==> src/rtl/qda_dac_pkg.sv <==
// Shared definitions for the DAC daisy-chain loader: state encoding,
// default parameter values and the bit-ordering helper.
package qda_dac_pkg;

   typedef enum logic [2:0] {
      ST_IDLE      = 3'd0,
      ST_SCLK_LOW  = 3'd1,
      ST_SCLK_HIGH = 3'd2,
      ST_LATCH     = 3'd3,
      ST_FINISH    = 3'd4
   } dac_state_e;

   localparam int DEF_DATA_W    = 16;
   localparam int DEF_N_CH      = 4;
   localparam int DEF_CNT_W     = 16;
   localparam bit DEF_MSB_FIRST = 1'b0;

   // Position in the serial stream of bit b of channel ch. The highest channel
   // goes out first so that channel 0 ends up in the DAC nearest the loader.
   function automatic int stream_pos(input int ch, input int b, input int n_ch,
                                     input int data_w, input bit msb_first);
      return (n_ch - 1 - ch) * data_w + (msb_first ? (data_w - 1 - b) : b);
   endfunction

endpackage

==> src/rtl/qda_period_timer.sv <==
// Phase timer: down-counter loaded with a period (0 treated as 1) that
// flags expiry in the last cycle of the phase.
module qda_period_timer
   import qda_dac_pkg::*;
#(
   parameter int CNT_W = DEF_CNT_W
) (
   input  logic             clk,
   input  logic             rst,
   input  logic             load,
   input  logic [CNT_W-1:0] period,
   output logic             expire
);

   logic [CNT_W-1:0] count;

   // Load clamps zero to one; counting stops at zero so it never wraps.
   always_ff @(posedge clk) begin
      if (rst) begin
         count <= '0;
      end else if (load) begin
         count <= (period == '0) ? CNT_W'(1) : period;
      end else if (count != '0) begin
         count <= count - CNT_W'(1);
      end
   end

   assign expire = (count == CNT_W'(1));

endmodule

==> src/rtl/qda_dac_chain_loader.sv <==
// Serial loader for a chain of DACs: shifts one frame of N_CH words out on
// SIN/SCLK, then strobes PCLK to latch all channels in parallel.
//
// state        | meaning
// -------------+-----------------------------------------------------------
// ST_IDLE      | waiting for UPDATE; shadows captured on acceptance
// ST_SCLK_LOW  | SCLK low, SIN shows current bit (or 0 in the trailing phase)
// ST_SCLK_HIGH | SCLK high, SIN held; DAC samples on the rising edge
// ST_LATCH     | PCLK high, SCLK and SIN low
// ST_FINISH    | single cycle with DONE high, then back to idle
module qda_dac_chain_loader
   import qda_dac_pkg::*;
#(
   parameter int DATA_W    = DEF_DATA_W,
   parameter int N_CH      = DEF_N_CH,
   parameter int CNT_W     = DEF_CNT_W,
   parameter bit MSB_FIRST = DEF_MSB_FIRST
) (
   input  logic                   clk,
   input  logic                   rst,
   input  logic [CNT_W-1:0]       LOAD_PERIOD,
   input  logic [CNT_W-1:0]       LATCH_PERIOD,
   input  logic                   UPDATE,
   input  logic [N_CH*DATA_W-1:0] REG_DATA,
   output logic                   SIN,
   output logic                   SCLK,
   output logic                   PCLK,
   output logic                   BUSY,
   output logic                   DONE
);

   localparam int N_BITS = N_CH * DATA_W;
   localparam int IDX_W  = (N_BITS > 1) ? $clog2(N_BITS) : 1;
   localparam logic [IDX_W-1:0] LAST_IDX = IDX_W'(N_BITS - 1);

   dac_state_e        state;
   logic [N_BITS-1:0] stream_in;
   logic [N_BITS-1:0] stream_sh;
   logic [CNT_W-1:0]  load_sh;
   logic [CNT_W-1:0]  latch_sh;
   logic [IDX_W-1:0]  bit_idx;
   logic [IDX_W-1:0]  next_idx;
   logic              trail;
   logic              tmr_load;
   logic [CNT_W-1:0]  tmr_val;
   logic              expire;

   // Reorder REG_DATA into transmit order so bit 0 of the stream goes first.
   for (genvar c = 0; c < N_CH; c++) begin : g_ch
      for (genvar b = 0; b < DATA_W; b++) begin : g_bit
         localparam int POS = stream_pos(c, b, N_CH, DATA_W, MSB_FIRST);
         assign stream_in[POS] = REG_DATA[c*DATA_W + b];
      end
   end

   assign next_idx = bit_idx + IDX_W'(1);

   // Reload the shared timer on every phase change with the next phase length.
   always_comb begin
      tmr_load = 1'b0;
      tmr_val  = latch_sh;
      unique case (state)
         ST_IDLE: begin
            tmr_load = UPDATE;
            tmr_val  = LATCH_PERIOD;
         end
         ST_SCLK_LOW: begin
            tmr_load = expire;
            tmr_val  = trail ? latch_sh : load_sh;
         end
         ST_SCLK_HIGH: begin
            tmr_load = expire;
            tmr_val  = latch_sh;
         end
         default: ;
      endcase
   end

   qda_period_timer #(.CNT_W(CNT_W)) u_timer (
      .clk    (clk),
      .rst    (rst),
      .load   (tmr_load),
      .period (tmr_val),
      .expire (expire)
   );

   // Frame sequencer; outputs are updated together with the state they belong to.
   always_ff @(posedge clk) begin
      if (rst) begin
         state     <= ST_IDLE;
         stream_sh <= '0;
         load_sh   <= '0;
         latch_sh  <= '0;
         bit_idx   <= '0;
         trail     <= 1'b0;
         SIN       <= 1'b0;
         SCLK      <= 1'b0;
         PCLK      <= 1'b0;
         BUSY      <= 1'b0;
         DONE      <= 1'b0;
      end else begin
         DONE <= 1'b0;
         unique case (state)
            ST_IDLE: begin
               if (UPDATE) begin
                  stream_sh <= stream_in;
                  load_sh   <= LOAD_PERIOD;
                  latch_sh  <= LATCH_PERIOD;
                  bit_idx   <= '0;
                  trail     <= 1'b0;
                  SIN       <= stream_in[0];
                  SCLK      <= 1'b0;
                  BUSY      <= 1'b1;
                  state     <= ST_SCLK_LOW;
               end
            end
            ST_SCLK_LOW: begin
               if (expire) begin
                  if (trail) begin
                     PCLK  <= 1'b1;
                     state <= ST_LATCH;
                  end else begin
                     SCLK  <= 1'b1;
                     state <= ST_SCLK_HIGH;
                  end
               end
            end
            ST_SCLK_HIGH: begin
               if (expire) begin
                  SCLK  <= 1'b0;
                  state <= ST_SCLK_LOW;
                  if (bit_idx == LAST_IDX) begin
                     trail <= 1'b1;
                     SIN   <= 1'b0;
                  end else begin
                     bit_idx <= next_idx;
                     SIN     <= stream_sh[next_idx];
                  end
               end
            end
            ST_LATCH: begin
               if (expire) begin
                  PCLK  <= 1'b0;
                  DONE  <= 1'b1;
                  state <= ST_FINISH;
               end
            end
            ST_FINISH: begin
               BUSY    <= 1'b0;
               bit_idx <= '0;
               trail   <= 1'b0;
               state   <= ST_IDLE;
            end
            default: state <= ST_IDLE;
         endcase
      end
   end

endmodule

==> config.mk <==
export PLATFORM = asap7
export DESIGN_NAME = qda_dac_chain_loader
export DESIGN_NICKNAME = d
export VERILOG_FILES = /design/src/rtl/qda_dac_pkg.sv /design/src/rtl/qda_period_timer.sv /design/src/rtl/qda_dac_chain_loader.sv
export SDC_FILE = /design/constraint.sdc
export NUM_CORES = 1
export LEC_CHECK = 0
export BUFFER_PORTS_ARGS = -buffer_cell BUFx2_ASAP7_75t_R
export CAP_MARGIN = 5
export CORE_MARGIN = 2
export CORE_UTILIZATION = 35
export CORNER = TC
export CTS_BUF_LIST = BUFx16f_ASAP7_75t_R
export CTS_CLUSTER_DIAMETER = 30
export CTS_CLUSTER_SIZE = 10
export DETAILED_ROUTE_END_ITERATION = 12
export PLACE_DENSITY_LB_ADDON = 0.12
export REMOVE_ABC_BUFFERS = 1
export SYNTH_ARGS = -nofsm -noshare
export SYNTH_HDL_FRONTEND = slang
export SYNTH_SLANG_ARGS = --single-unit
==> constraint.sdc <==
# times in ps, capacitances in fF
create_clock -name clk -period 400 [get_ports clk]
set_clock_uncertainty 10 [all_clocks]
set_input_delay 60 -clock clk [delete_from_list [all_inputs] [get_ports clk]]
set_output_delay 60 -clock clk [all_outputs]
set_load 2 [all_outputs]
Yosys cells after proc, flatten, opt, wreduce, memory -nomap -nowiden
Cells that the tools add are included.
{"block": "op_classes", "addsub": 2, "muxes": 36, "n_reduce_logical": 19, "eq_ne": 14, "bitwise": 1, "magnitude_cmp": 1}
{"cell": "16-bit 2-to-1 mux", "n": 4}
{"cell": "16-bit one-hot mux with 2 select lines", "n": 1}
{"cell": "6-bit 2-to-1 mux", "n": 3}
{"cell": "6-bit one-hot mux with 3 select lines", "n": 1}
{"cell": "16-bit by 1-bit equality test with 1-bit output (second input constant)", "n": 1}
{"cell": "16-bit zero test", "n": 1}
{"cell": "4-bit AND reduction", "n": 4}
{"cell": "16-bit nonzero test", "n": 1}
{"cell": "16-bit by 1-bit subtractor with 16-bit output (second input constant)", "n": 1}
{"cell": "1-bit 2-to-1 mux", "n": 15}
{"cell": "3-bit 2-to-1 mux", "n": 4}
{"cell": "3-bit one-hot mux with 4 select lines", "n": 1}
{"cell": "2-bit != test (second input constant)", "n": 5}
{"cell": "1-bit one-hot mux with 2 select lines", "n": 4}
{"cell": "2-bit nonzero test", "n": 4}
{"cell": "6-bit by 7-bit less-than comparator with 1-bit output (second input constant)", "n": 1}
{"cell": "6-bit by 1-bit adder with 6-bit output (second input constant)", "n": 1}
{"cell": "1-bit binary-select mux with 6-bit select", "n": 1}
{"cell": "3-bit by 2-bit equality test with 1-bit output (second input constant)", "n": 2}
{"cell": "6-bit equality test (second input constant)", "n": 1}
{"cell": "2-bit by 1-bit != test with 1-bit output (second input constant)", "n": 3}
{"cell": "1-bit one-hot mux with 3 select lines", "n": 2}
{"cell": "3-bit nonzero test", "n": 2}
{"cell": "5-bit AND reduction", "n": 1}
{"cell": "7 further kinds", "n": 9}
{"block": "totals", "reg_bits": 127, "output_inout_bits": 5, "elab_cells": 85, "input_bits": 99}

Longest topological paths before layout
Gate-level depths: netlist (run 1).
{"block": "logic_depth", "depth_word": 6, "depth_mapped": 9, "depth_no_buf": 7}

Modules after synthesis
Synthesis (run 1) repeated with hierarchy kept, for this count alone.
{"block": "unflattened", "hier_cells": 681, "hier_area_um2": 92.408}
{"mod": "qda_dac_chain_loader", "area_each_um2": 77.638, "cells_each": 578, "seq_area_each_um2": 32.368, "instances": 1}
{"mod": "qda_period_timer", "area_each_um2": 14.770, "cells_each": 103, "seq_area_each_um2": 4.666, "instances": 1}

Worst setup path before layout (run 1)
OpenSTA, ideal clock, no wires.
{"block": "synth_timing", "kind": "flip-flop to flip-flop", "startpoint": "register u_timer.count[10]", "endpoint": "register u_timer.count[0]", "t_arrival_ps": 292.3, "synth_period_minus_slack_ps": 322.5, "setup_time_ps": 20.2, "stages_incl_launch_ff": 9, "setup_slack_ps": 77.5, "t_required_ps": 369.8, "path_buffers": 2, "cell_sequence": "DFFHQNx1 -> AND3x1 -> AND4x2 -> AND3x1 -> AO21x1 -> BUFx6f -> OA21x2 -> BUFx4f -> OA211x2"}
{"block": "synth_between", "elab_chain_len": 3, "elab_cells_between_ends": 5, "classes_between": "eq/ne (1); mux (2); reduce/logical (2)"}
{"element": "start, declared", "line_no": "qda_period_timer.sv:15", "text": "logic [CNT_W-1:0] count;"}
{"element": "start signal, assigned", "line_no": "qda_period_timer.sv:22", "text": "count <= (period == '0) ? CNT_W'(1) : period;"}
{"element": "start signal, assigned", "line_no": "qda_period_timer.sv:24", "text": "count <= count - CNT_W'(1);"}
{"element": "16-bit by 1-bit equality test with 1-bit output", "line_no": "qda_period_timer.sv:28", "text": "assign expire = (count == CNT_W'(1));"}
{"element": "1-bit one-hot mux with 2 select lines", "line_no": "qda_dac_chain_loader.sv:62", "text": "unique case (state)"}
{"element": "16-bit 2-to-1 mux / 2-bit nonzero test (equally long branches)"}
Parallel ways exist; a longest one is shown, timed or not.
A chain may end at the register's enable or synchronous reset.

Worst setup path in the final report (run 1)
{"block": "layout_timing", "startpoint": "register bit_idx[0]", "endpoint": "register SIN"}
{"block": "layout_between", "elab_chain_len": 6, "elab_cells_between_ends": 7, "classes_between": "add/sub (1); eq/ne (1); mux (5)"}
{"element": "start, declared", "line_no": "qda_dac_chain_loader.sv:41", "text": "logic [IDX_W-1:0] bit_idx;"}
{"element": "start signal, assigned", "line_no": "qda_dac_chain_loader.sv:136", "text": "bit_idx <= next_idx;"}
{"element": "6-bit by 1-bit adder with 6-bit output", "line_no": "qda_dac_chain_loader.sv:56", "text": "assign next_idx = bit_idx + IDX_W'(1);"}
{"element": "1-bit binary-select mux with 6-bit select", "line_no": "qda_dac_chain_loader.sv:137", "text": "SIN <= stream_sh[next_idx];"}
{"element": "1-bit 2-to-1 mux (implied by the code)", "line_no": "qda_dac_chain_loader.sv:137"}
{"element": "1-bit 2-to-1 mux *", "line_no": "qda_dac_chain_loader.sv:132", "text": "if (bit_idx == LAST_IDX) begin"}
{"element": "1-bit 2-to-1 mux *", "line_no": "qda_dac_chain_loader.sv:129", "text": "if (expire) begin"}
{"element": "1-bit one-hot mux with 2 select lines *", "line_no": "qda_dac_chain_loader.sv:103", "text": "unique case (state)"}
{"element": "end signal, assigned", "line_no": "qda_dac_chain_loader.sv:111", "text": "SIN <= stream_in[0];"}
{"element": "end signal, assigned", "line_no": "qda_dac_chain_loader.sv:137"}
{"element": "end, declared", "line_no": "qda_dac_chain_loader.sv:25", "text": "output logic SIN,"}
Every way passes the cells marked *; elsewhere a longest branch is shown, timed or not. The select of a mux whose other input is x is not followed.

==> run summary, run 1 <==
Switch share: 25.62%
Pleak: 95.76 nW
Worst slew pin tran: 193.4 ps
CTS tree: built
Post-CTS sizing: 0
Post-Route Utilization: 42.13%
Net Sw Power: 0.3087 mW
Synth-to-Final Area Change: 17.51%
Register area share after synthesis: 40.03%
Mapped cell area: 92.53 um2
Hold Fails Final Rpt: 0
Max clock buf depth: 2
# fillers: 1286
Wirelength per Cell: 2.402 um
Final period utilization: 94.73%
Max-Cap Viols: 0
Post-CTS Setup Bufs: 0
First-pass GRT wire length: 3326 um
# H-tree levels: 4
Total gr overflow: 0
Core region area: 258.1 um2
DRC marker count from the first detailed-route iteration: 201
Post-synth top flop: DFFHQNx1
CTS Buf Count: 17
Slew Limit Fails: 0
Drt total wl: 2169 um
DRT Pass-1 Iters: 4
CTS sink cnt: 127
CP Data Required Time: 443 ps
Chip width: 20.26 um
Final ANT Viol Nets: 0
CP Launch Type: flip-flop
Crit. End Element: flip-flop
# rows: 59
Combinational power share: 14.8%
GRT Overall Usage: 6.295%
Total internal power: 0.8960 mW
Hold buffers post-CTS: 0
Pwr per Cell Area: 11080 nW/um2
Mean area per synthesized cell: 0.1343 um2
Vias in the first global route: 6157
Final setup fails: 0
#FFs+latches synth: 127
Placer Congestion: 0.5362
Hold/Removal Path Class: input pin to flip-flop
Boundary pin count: 104
RSZ-0062 raised after global routing: false
Clock-pin slew on the worst setup and hold paths: 12 ps
Vias post-DR: 6775
Drc violations: 0
Post-Place Cells: 871
FMAX: 2639 MHz
Vias per cell: 7.503
Ratio of cells with drive above 1 in the final layout: 47.26%
Rel. slew slack: 39.55%
Fin cells: 903
Crit path time final: 378.9 ps
Hold Slack: 16.96 ps
Maximum vdd drop: 4.709 mV
Die area: 410.4 um2
Async S/R FF share, synth: 0%
Critical Path AT: 422 ps
Sequential share of power: 37.5%
Initial Utilization: 35.85%
Worst skew pair latency: 64 ps
Antenna Cells: 0
Pin count of the biggest net entering global routing: 90
PortBufs: 103
Clock network fraction of total power: 47.7%
Synth Instances: 689
Crit path max fanout: 13
Nets@finish: 871
Crit path kind: flip-flop to flip-flop
DIE HEIGHT: 20.26 um
Final HPWL DP: 1593 um
Yosys warns: 1
Status: complete, no violations
CTS Root Cell: BUFx16f
Worst reg2reg setup slack: 21 ps
Yosys cell types: 35
==> per-layer routing <==
metal,GRT usage (%),routed length (um)
M2,15.48,967
M3,10.30,887
M4,2.920,204
M5,2.493,108
M6,0,0
M7,0,0
==> cell type report <==
class	count	area [um2]	share of cell area, %
clock buffer	21	6.736	6.196
inverter	44	1.954	1.797
multi-input combinational	467	49.53	45.55
timing repair buffer	115	8.792	8.086
sequential	127	37.03	34.06
tap	118	3.441	3.165
clock inverter	11	1.239	1.140
==> power by group through the flow <==
stage	combinational [mW]	sequential (mW)	clock (mW)
6_report	0.179	0.452	0.574
5_1_grt	0.188	0.454	0.594
4_1_cts	0.179	0.452	0.579
3_5_place_dp	0.178	0.461	0
3_3_place_gp	0.177	0.461	0
2_1_floorplan	0.163	0.458	0
==> cell families after synthesis <==
kind of cell    share of synthesized area [%]
simple gates                            23.10
compound gates                          28.87
flops                                   40.03
buf+inv                                 6.445
xor+xnor                                1.560
==> cells in the mapped netlist, drive strengths merged, types with 2 or more instances <==
library cell	count	share of area, %
OA211	131	17
DFFHQN	127	40
NAND2	125	12
BUF	51	4.3
INV	44	2.1
AND3	22	2.1
AO21	22	2.1
AND2	21	2.0
OR2	18	1.7
OR3	17	1.6
AND4	14	1.6
OA21	14	1.5
NOR2	13	1.2
OA22	11	1.7
AOI21	10	1.3
OA222	10	1.9
XNOR2	8	1.4
AO32	7	0.88
OA31	6	1.4
OAI22	5	0.79
OR4	4	0.44
OAI21	2	0.25
==> state kept, by name, summed over array words and instances (netlist names) <==
register       count
u_timer.count     16
latch_sh          16
load_sh           16
DONE               1
BUSY               1
state              3
SIN                1
trail              1
bit_idx            6
PCLK               1
stream_sh         64
SCLK               1
==> through the flow <==
step | TNS [ps] | setup WS (ps) | instance area, um2 | power [mW]
after floorplan | -44926 | -492.2 | 88.50 | 0.6208
after global routing | 0 | 7.916 | 108.7 | 1.235
final | 0 | 21.07 | 108.7 | 1.205
after global placement | 0 | 36.45 | 100.7 | 0.6380
after detailed placement | 0 | 27.85 | 100.7 | 0.6385
after CTS | 0 | 21.28 | 108.7 | 1.210
==> worst paths after layout <==
path / startpoint / to / depth (start not counted)
worst max-delay path: bit_idx[0]$_SDFFE_PP0P_ / SIN$_SDFFE_PP0P_ / 7
worst min-delay path: rst / state[1]$_SDFFE_PP0P_ / 2
worst max register to register: bit_idx[0]$_SDFFE_PP0P_ / SIN$_SDFFE_PP0P_ / 7
worst min register to register: BUSY$_SDFFE_PP0P_ / BUSY$_SDFFE_PP0P_ / 2
==> worst max-delay path: stages (launching register included) <==
cell and delay, ps:
DFFHQNx1 86, INVx1 62, OA211x2 63, OR3x1 30, OA211x2 36, OR3x1 29, AO32x1 28, AO21x1 22
==> layout by cell type (no fill, tap or decap), types with 2 or more instances in the layout <==
cell / synthesis / layout
OA22x2: 11 / 11
BUFx3: 3 / 8
DFFHQNx1: 127 / 127
OAI22x1: 5 / 5
INVx2: 1 / 4
OA222x2: 10 / 10
AO32x1: 7 / 7
NOR2x1: 13 / 13
OA21x2: 14 / 14
OAI21x1: 2 / 2
XNOR2x2: 8 / 8
OR3x1: 17 / 17
INVx5: 0 / 6
OA211x2: 131 / 131
AND2x2: 20 / 20
BUFx16f: 0 / 21
OR4x1: 4 / 4
BUFx2: 44 / 103
NAND2x1: 125 / 125
AND4x1: 13 / 13
BUFx6f: 3 / 4
AOI21x1: 10 / 10
OR2x2: 18 / 18
AND3x1: 22 / 22
OA31x2: 6 / 6
INVx1: 43 / 42
AO21x1: 22 / 22
Power figures use the tool's default switching activity.
==> inputs of run 2 (changes only) <==
- ABC_AREA: unset -> 1
- clock period: 400 -> 440 ps (I/O delays scaled with it)
==> run 2 against run 1 <==
Compared with the run above:
- critical endpoint is now stream_sh[48]$_SDFFE_PP0P_
- core utilization decreased by 0.22 points
- area after synthesis grew 7.0%
- synthesized cell count grew 11%
- final cell count increased by 9.2%
- power barely moved
- non-clock buffer count unchanged
- largest power group unchanged
==> run summary, run 2 <==
Ranking of synthesized cells by area: DFFHQNx1 (37%), OA21x2 (10%), NAND2x1 (9.6%) (was DFFHQNx1 (40%), OA211x2 (17%), NAND2x1 (12%))
Final HPWL DP: 1651 um (was 1593 um)
CP Launch Type: flip-flop (unchanged)
Final instance area: 115.6 um2 (was 108.7 um2)
DP Area: 107.4 um2 (was 100.7 um2)
Initial Utilization: 35.92% (was 35.85%)
Hold buffers post-CTS: 0 (unchanged)
Hold Fails Final Rpt: 0 (unchanged)
Die area: 433.5 um2 (was 410.4 um2)
Critical Path AT: 408 ps (was 422 ps)
Post-CTS sizing: 0 (unchanged)
Wirelength per Cell: 2.251 um (was 2.402 um)
PortBufs: 103 (unchanged)
Rel. slew slack: 52.68% (was 39.55%)
Post-Route Utilization: 41.91% (was 42.13%)
Post-synth top flop: DFFHQNx1 (unchanged)
Yosys cell types: 32 (was 35)
Top reg by flops: stream_sh (unchanged)
Drc violations: 0 (unchanged)
Slowest-stage cell, CP: DFFHQNx1 (unchanged)
Pin count of the biggest net entering global routing: 56 (was 90)
DRT Pass-1 Iters: 3 (was 4)
CTS tree: built (unchanged)
Worst reg2reg setup slack: 67 ps (was 21 ps)
DRT M2 WL: 906 um (was 967 um)
Final period utilization: 84.77% (was 94.73%)
Hold Path Origin: REG_DATA[11] (was rst)
DR WL M4: 154 um (was 204 um)
Core region area: 275.7 um2 (was 258.1 um2)
M3 wire length: 1048 um (was 887 um)
Max reg flops: 64 (unchanged)
Hold worst-path end: stream_sh[59]$_SDFFE_PP0P_ (was state[1]$_SDFFE_PP0P_)
CTS Buf Count: 17 (unchanged)
Largest stage delay on the critical path: 72 ps (was 86 ps)
Worst Reg-to-Reg Cells: 7 (unchanged)
Slew Limit Fails: 0 (unchanged)
# fillers: 1341 (was 1286)
Clock-pin slew on the worst setup and hold paths: 12 ps (about the same)
RSZ-0062 raised after global routing: false (unchanged)
Hold Path Depth: 3 (was 2)
Pleak: 97.00 nW (was 95.76 nW)
#FFs+latches synth: 127 (unchanged)
Final setup fails: 0 (unchanged)
DP Worst Slack: 70.55 ps (was 27.85 ps)
Mean area per synthesized cell: 0.1293 um2 (was 0.1343 um2)
Worst setup margin: 67.02 ps (was 21.07 ps)
Count leader, synth: DFFHQNx1 (was OA211x2)
GRT Overall Usage: 6.252% (was 6.295%)
# H-tree levels: 4 (unchanged)
Worst slew pin tran: 151.4 ps (was 193.4 ps)
Reg-to-Reg End: stream_sh[48]$_SDFFE_PP0P_ (was SIN$_SDFFE_PP0P_)
# rows: 61 (was 59)
Crit path kind: flip-flop to flip-flop (unchanged)
Worst skew pair latency: 61 ps (was 64 ps)
CTS sink cnt: 127 (unchanged)
Drt total wl: 2219 um (was 2169 um)
Maximum vdd drop: 4.819 mV (was 4.709 mV)
Crit path time final: 373.0 ps (was 378.9 ps)
Post-CTS Setup Bufs: 0 (unchanged)
Reg2reg start: state[0]$_SDFFE_PP0P_ (was bit_idx[0]$_SDFFE_PP0P_)
Crit path max fanout: 55 (was 13)
Status: complete, no violations (unchanged)
Hold/Removal Path Class: input pin to flip-flop (unchanged)
Ratio of cells with drive above 1 in the final layout: 40.51% (was 47.26%)
Worst path cell trace: INVx1 -> NOR2x1 -> AND2x2 -> INVx4 -> BUFx6f -> NAND2x1 -> OA211x2 (was INVx1 -> OA211x2 -> OR3x1 -> OA211x2 -> OR3x1 -> AO32x1 -> AO21x1)
Synth top area share: 37.39% (was 40.03%)
Most frequent cells in the layout: DFFHQNx1 (127), NAND2x1 (109), BUFx2 (103) (was OA211x2 (131), DFFHQNx1 (127), NAND2x1 (125))
CP Data Required Time: 475 ps (was 443 ps)
Leading area contributor after synthesis: DFFHQNx1 (unchanged)
Commonest non-fill, non-tap cell in the layout: DFFHQNx1 (was OA211x2)
Vias in the first global route: 6542 (was 6157)
Final setup TNS: 0 ps (unchanged)
DRC marker count from the first detailed-route iteration: 99 (was 201)
Yosys warns: 1 (unchanged)
Vias per cell: 6.832 (was 7.503)
Pwr per Cell Area: 10430 nW/um2 (was 11080 nW/um2)
Nets@finish: 950 (was 871)
FMAX: 2681 MHz (was 2639 MHz)
Antenna Cells: 0 (unchanged)
Async S/R FF share, synth: 0% (unchanged)
Boundary pin count: 104 (unchanged)
Placer Congestion: 0.5557 (was 0.5362)
Max clock buf depth: 2 (unchanged)
Synth cell count leaders: DFFHQNx1 (127), NAND2x1 (109), OA21x2 (98), INVx1 (67), NOR2x1 (52) (was OA211x2 (131), DFFHQNx1 (127), NAND2x1 (125), BUFx2 (44), INVx1 (43))
Max-Cap Viols: 0 (unchanged)
DIE HEIGHT: 20.82 um (was 20.26 um)
Mapped cell area: 99.04 um2 (was 92.53 um2)
Register area share after synthesis: 37.39% (was 40.03%)
Total gr overflow: 0 (unchanged)
CP bufs+invs: 3 (was 1)
First-pass GRT wire length: 3478 um (was 3326 um)
Synth Instances: 766 (was 689)
CTS Root Cell: BUFx16f (unchanged)
Crit. End Element: flip-flop (unchanged)
Chip width: 20.82 um (was 20.26 um)
CP delay by family, top: buffers and inverters (was compound AO/OA/AOI/OAI gates)
Synth-to-Final Area Change: 16.68% (was 17.51%)
Final ANT Viol Nets: 0 (unchanged)
Vias post-DR: 6736 (was 6775)
-- run 2: cell types whose count changed after synthesis, sizes merged, moves of 31 or more --
cell,change
OA211,-83
OAI21,+34
OA21,+84
NOR2,+44
INV,+31
AOI21,+40
-- run 2: cell families after synthesis --
family	count (synthesis)	synth area share [%]
AO/OA/AOI/OAI	283	32.86
XOR/XNOR	9	1.457
buffers and inverters	124	7.552
flip-flops	127	37.39
AND/OR/NAND/NOR	223	20.74
-- run 2: power by group --
group	internal (mW)	switching, mW	total (mW)	leakage, nW
clock network	0.338	0.184	0.522	11.9
logic	0.120	0.139	0.259	56.3
registers	0.395	0.0292	0.424	28.7
-- run 2: worst min-delay path, cell delays in order --
cell,delay [ps]
BUFx2,16
OAI21x1,11
AOI21x1,8
-- run 2: final cells by class --
cell class | count | area [um2] | area share (%)
Tap cell | 122 | 3.558 | 3.078
Inverter | 75 | 3.485 | 3.015
Multi-Input combinational cell | 515 | 54.53 | 47.19
Clock inverter | 11 | 1.429 | 1.236
Sequential cell | 127 | 37.03 | 32.05
Timing Repair Buffer | 115 | 8.792 | 7.608
Clock buffer | 21 | 6.736 | 5.829
-- run 2: metrics by stage --
step,hold slack (ps),power (mW),instances
after floorplan,43.60,0.6585,717
after global placement,44.90,0.6904,954
after detailed placement,45.26,0.6925,954
after CTS,15.29,1.211,986
after global routing,16.62,1.238,986
final,18.69,1.205,986
-- run 2: worst max-delay path by stage --
| stage | to | from | cells past startpoint | slack [ps] |
|---|---|---|---|---|
| 3_5_place_dp | SIN$_SDFFE_PP0P_ | bit_idx[0]$_SDFFE_PP0P_ | 10 | 71 |
| 4_1_cts | SIN$_SDFFE_PP0P_ | bit_idx[0]$_SDFFE_PP0P_ | 10 | 68 |
| 2_1_floorplan | load_sh[0]$_SDFFE_PP0P_ | state[2]$_SDFFE_PP0P_ | 6 | -451 |
| 6_report | stream_sh[48]$_SDFFE_PP0P_ | state[0]$_SDFFE_PP0P_ | 7 | 67 |
| 3_3_place_gp | SIN$_SDFFE_PP0P_ | bit_idx[0]$_SDFFE_PP0P_ | 10 | 72 |
| 5_1_grt | stream_sh[13]$_SDFFE_PP0P_ | state[0]$_SDFFE_PP0P_ | 7 | 50 |
-- run 2: metal layers --
metal / vias to the layer above / GRT usage (%) / part of all wire (%)
M6: 0 / 0 / 0
M5: 2 / 2.545 / 5.0
M7: - / 0 / 0
M1: 2750 / - / -
M3: 232 / 12.16 / 47
M2: 3668 / 13.52 / 41
M4: 84 / 2.354 / 6.9
==> inputs of run 3 (changes only) <==
- clock period: 440 -> 390 ps (I/O delays scaled with it)
==> run 3 against run 2 <==
Compared with the run above:
- core utilization hardly changed
- register-to-register slack worse by 38 ps
- critical path depth is 1 higher
- first-iteration DRC count is 65% higher
- clock power is 10% higher
- combinational power is 14% higher
- critical path type unchanged
==> run summary, run 3 (same netlist as run 2, synthesis figures left out) <==
Final period utilization: 92.66% (was 84.77%)
Final setup TNS: 0 ps (unchanged)
Vias in the first global route: 6615 (was 6542)
Rel. slew slack: 65.79% (was 52.68%)
# rows: 61 (unchanged)
Die area: 433.5 um2 (unchanged)
Maximum vdd drop: 4.656 mV (was 4.819 mV)
Pin count of the biggest net entering global routing: 52 (was 56)
Commonest non-fill, non-tap cell in the layout: DFFHQNx1 (unchanged)
First-pass GRT wire length: 3478 um (unchanged)
DRT Pass-1 Iters: 4 (was 3)
Switch share: 27.92% (was 29.17%)
# H-tree levels: 4 (unchanged)
Ratio of cells with drive above 1 in the final layout: 40.57% (was 40.51%)
M3 wire length: 1047 um (was 1048 um)
Pleak: 97.82 nW (was 97.00 nW)
Status: complete, no violations (unchanged)
Vias post-DR: 6782 (was 6736)
CTS sink cnt: 127 (unchanged)
Drc violations: 0 (unchanged)
# fillers: 1362 (was 1341)
Total gr overflow: 0 (unchanged)
Worst skew pair latency: 60 ps (was 61 ps)
Most frequent cells in the layout: DFFHQNx1 (127), NAND2x1 (109), BUFx2 (103) (unchanged)
Sequential share of power: 35.4% (was 35.2%)
Top reg by flops: stream_sh (unchanged)
Hold buffers post-CTS: 0 (unchanged)
Post-CTS sizing: 0 (unchanged)
DR WL M4: 156 um (was 154 um)
Hold/Removal Path Class: input pin to flip-flop (unchanged)
Slew Limit Fails: 0 (unchanged)
Wirelength per Cell: 2.242 um (was 2.251 um)
PortBufs: 103 (unchanged)
Net Sw Power: 0.3769 mW (was 0.3515 mW)
Final HPWL DP: 1672 um (was 1651 um)
Crit path max fanout: 16 (was 55)
CTS Buf Count: 17 (unchanged)
FF/Latch Area: 37.03 um2 (unchanged)
DRT M2 WL: 914 um (was 906 um)
FMAX: 2767 MHz (was 2681 MHz)
Drt total wl: 2224 um (was 2219 um)
DIE HEIGHT: 20.82 um (unchanged)
Crit path kind: flip-flop to flip-flop (unchanged)
Boundary pin count: 104 (unchanged)
Vias per cell: 6.837 (was 6.832)
Initial Utilization: 35.92% (unchanged)
Clock-pin slew on the worst setup and hold paths: 11 ps (was 12 ps)
Pwr per Cell Area: 11680 nW/um2 (was 10430 nW/um2)
Crit path time final: 361.4 ps (was 373.0 ps)
Placer Congestion: 0.5507 (was 0.5557)
GRT Overall Usage: 6.257% (was 6.252%)
CP Launch Type: flip-flop (unchanged)
Max clock buf depth: 2 (unchanged)
Final setup fails: 0 (unchanged)
Max reg flops: 64 (unchanged)
Final ANT Viol Nets: 0 (unchanged)
Critical Path AT: 392 ps (was 408 ps)
Post-CTS Setup Bufs: 0 (unchanged)
Total internal power: 0.9730 mW (was 0.8534 mW)
Nets@finish: 956 (was 950)
Crit. End Element: flip-flop (unchanged)
RSZ-0062 raised after global routing: false (unchanged)
Chip width: 20.82 um (unchanged)
Area of the multi-input gates: 54.53 um2 (unchanged)
Max-Cap Viols: 0 (unchanged)
Worst slew pin tran: 109.5 ps (was 151.4 ps)
Hold Slack: 10.92 ps (was 18.69 ps)
CTS Root Cell: BUFx16f (unchanged)
CP Data Required Time: 421 ps (was 475 ps)
Hold Fails Final Rpt: 0 (unchanged)
Clock network fraction of total power: 42.7% (was 43.3%)
Core region area: 275.7 um2 (unchanged)
DP Area: 108.0 um2 (was 107.4 um2)
DRC marker count from the first detailed-route iteration: 163 (was 99)
Synth-to-Final Area Change: 16.72% (was 16.68%)
Final instance area: 115.6 um2 (about the same)
CTS tree: built (unchanged)
Combinational power share: 21.9% (was 21.5%)
Antenna Cells: 0 (unchanged)
[run 3: worst max-delay path, cell delays in order, from the launching register on]
cell	delay (ps)
DFFHQNx1	72
NAND2x2	33
NOR2x2	31
INVx1	22
AOI211x1	45
NOR2x2	35
INVx2	42
AO21x1	35
AOI21x1	12
[run 3: through the flow]
step	power, mW	worst slack [ps]	instances	util, %
after floorplan	0.7430	-501.4	717	-
after global placement	0.7818	41.88	960	39.16
after detailed placement	0.7838	31.09	960	39.16
after CTS	1.358	29.34	992	41.93
after global routing	1.387	14.13	992	41.93
final	1.350	28.64	992	41.93
[run 3: area by class of cell]
| class | count | share of cell area [%] |
|---|---|---|
| repair buffers | 121 | 8.109 |
| clock buffers | 22 | 6.104 |
| well taps | 122 | 3.077 |
| inverters | 75 | 3.014 |
| clock inverters | 10 | 0.4919 |
| multi-input cells | 515 | 47.17 |
| flip-flops and latches | 127 | 32.03 |
[run 3: worst paths after layout]
check                           cells after the start                             to                       start  slack [ps]
worst max-delay path                                8  u_timer.count[7]$_SDFFE_PP0P_       state[2]$_SDFFE_PP0P_          29
worst min-delay path                                3     stream_sh[58]$_SDFFE_PP0P_                REG_DATA[10]          11
worst max register to register                      8  u_timer.count[7]$_SDFFE_PP0P_       state[2]$_SDFFE_PP0P_          29
worst min register to register                      1     stream_sh[59]$_SDFFE_PP0P_  stream_sh[59]$_SDFFE_PP0P_          45
[run 3: metal layers]
metal | share of wire [%] | global-route usage [%]
M4 | 7.0 | 2.408
M2 | 41 | 13.47
M5 | 4.7 | 2.545
M3 | 47 | 12.18
M6 | 0 | 0
M7 | 0 | 0
[run 3: power by group through the flow]
stage | clock network [mW] | registers [mW] | logic, mW
3_3_place_gp | 0 | 0.487 | 0.295
4_1_cts | 0.582 | 0.478 | 0.298
6_report | 0.576 | 0.478 | 0.296
2_1_floorplan | 0 | 0.485 | 0.258
5_1_grt | 0.594 | 0.480 | 0.312
3_5_place_dp | 0 | 0.487 | 0.297
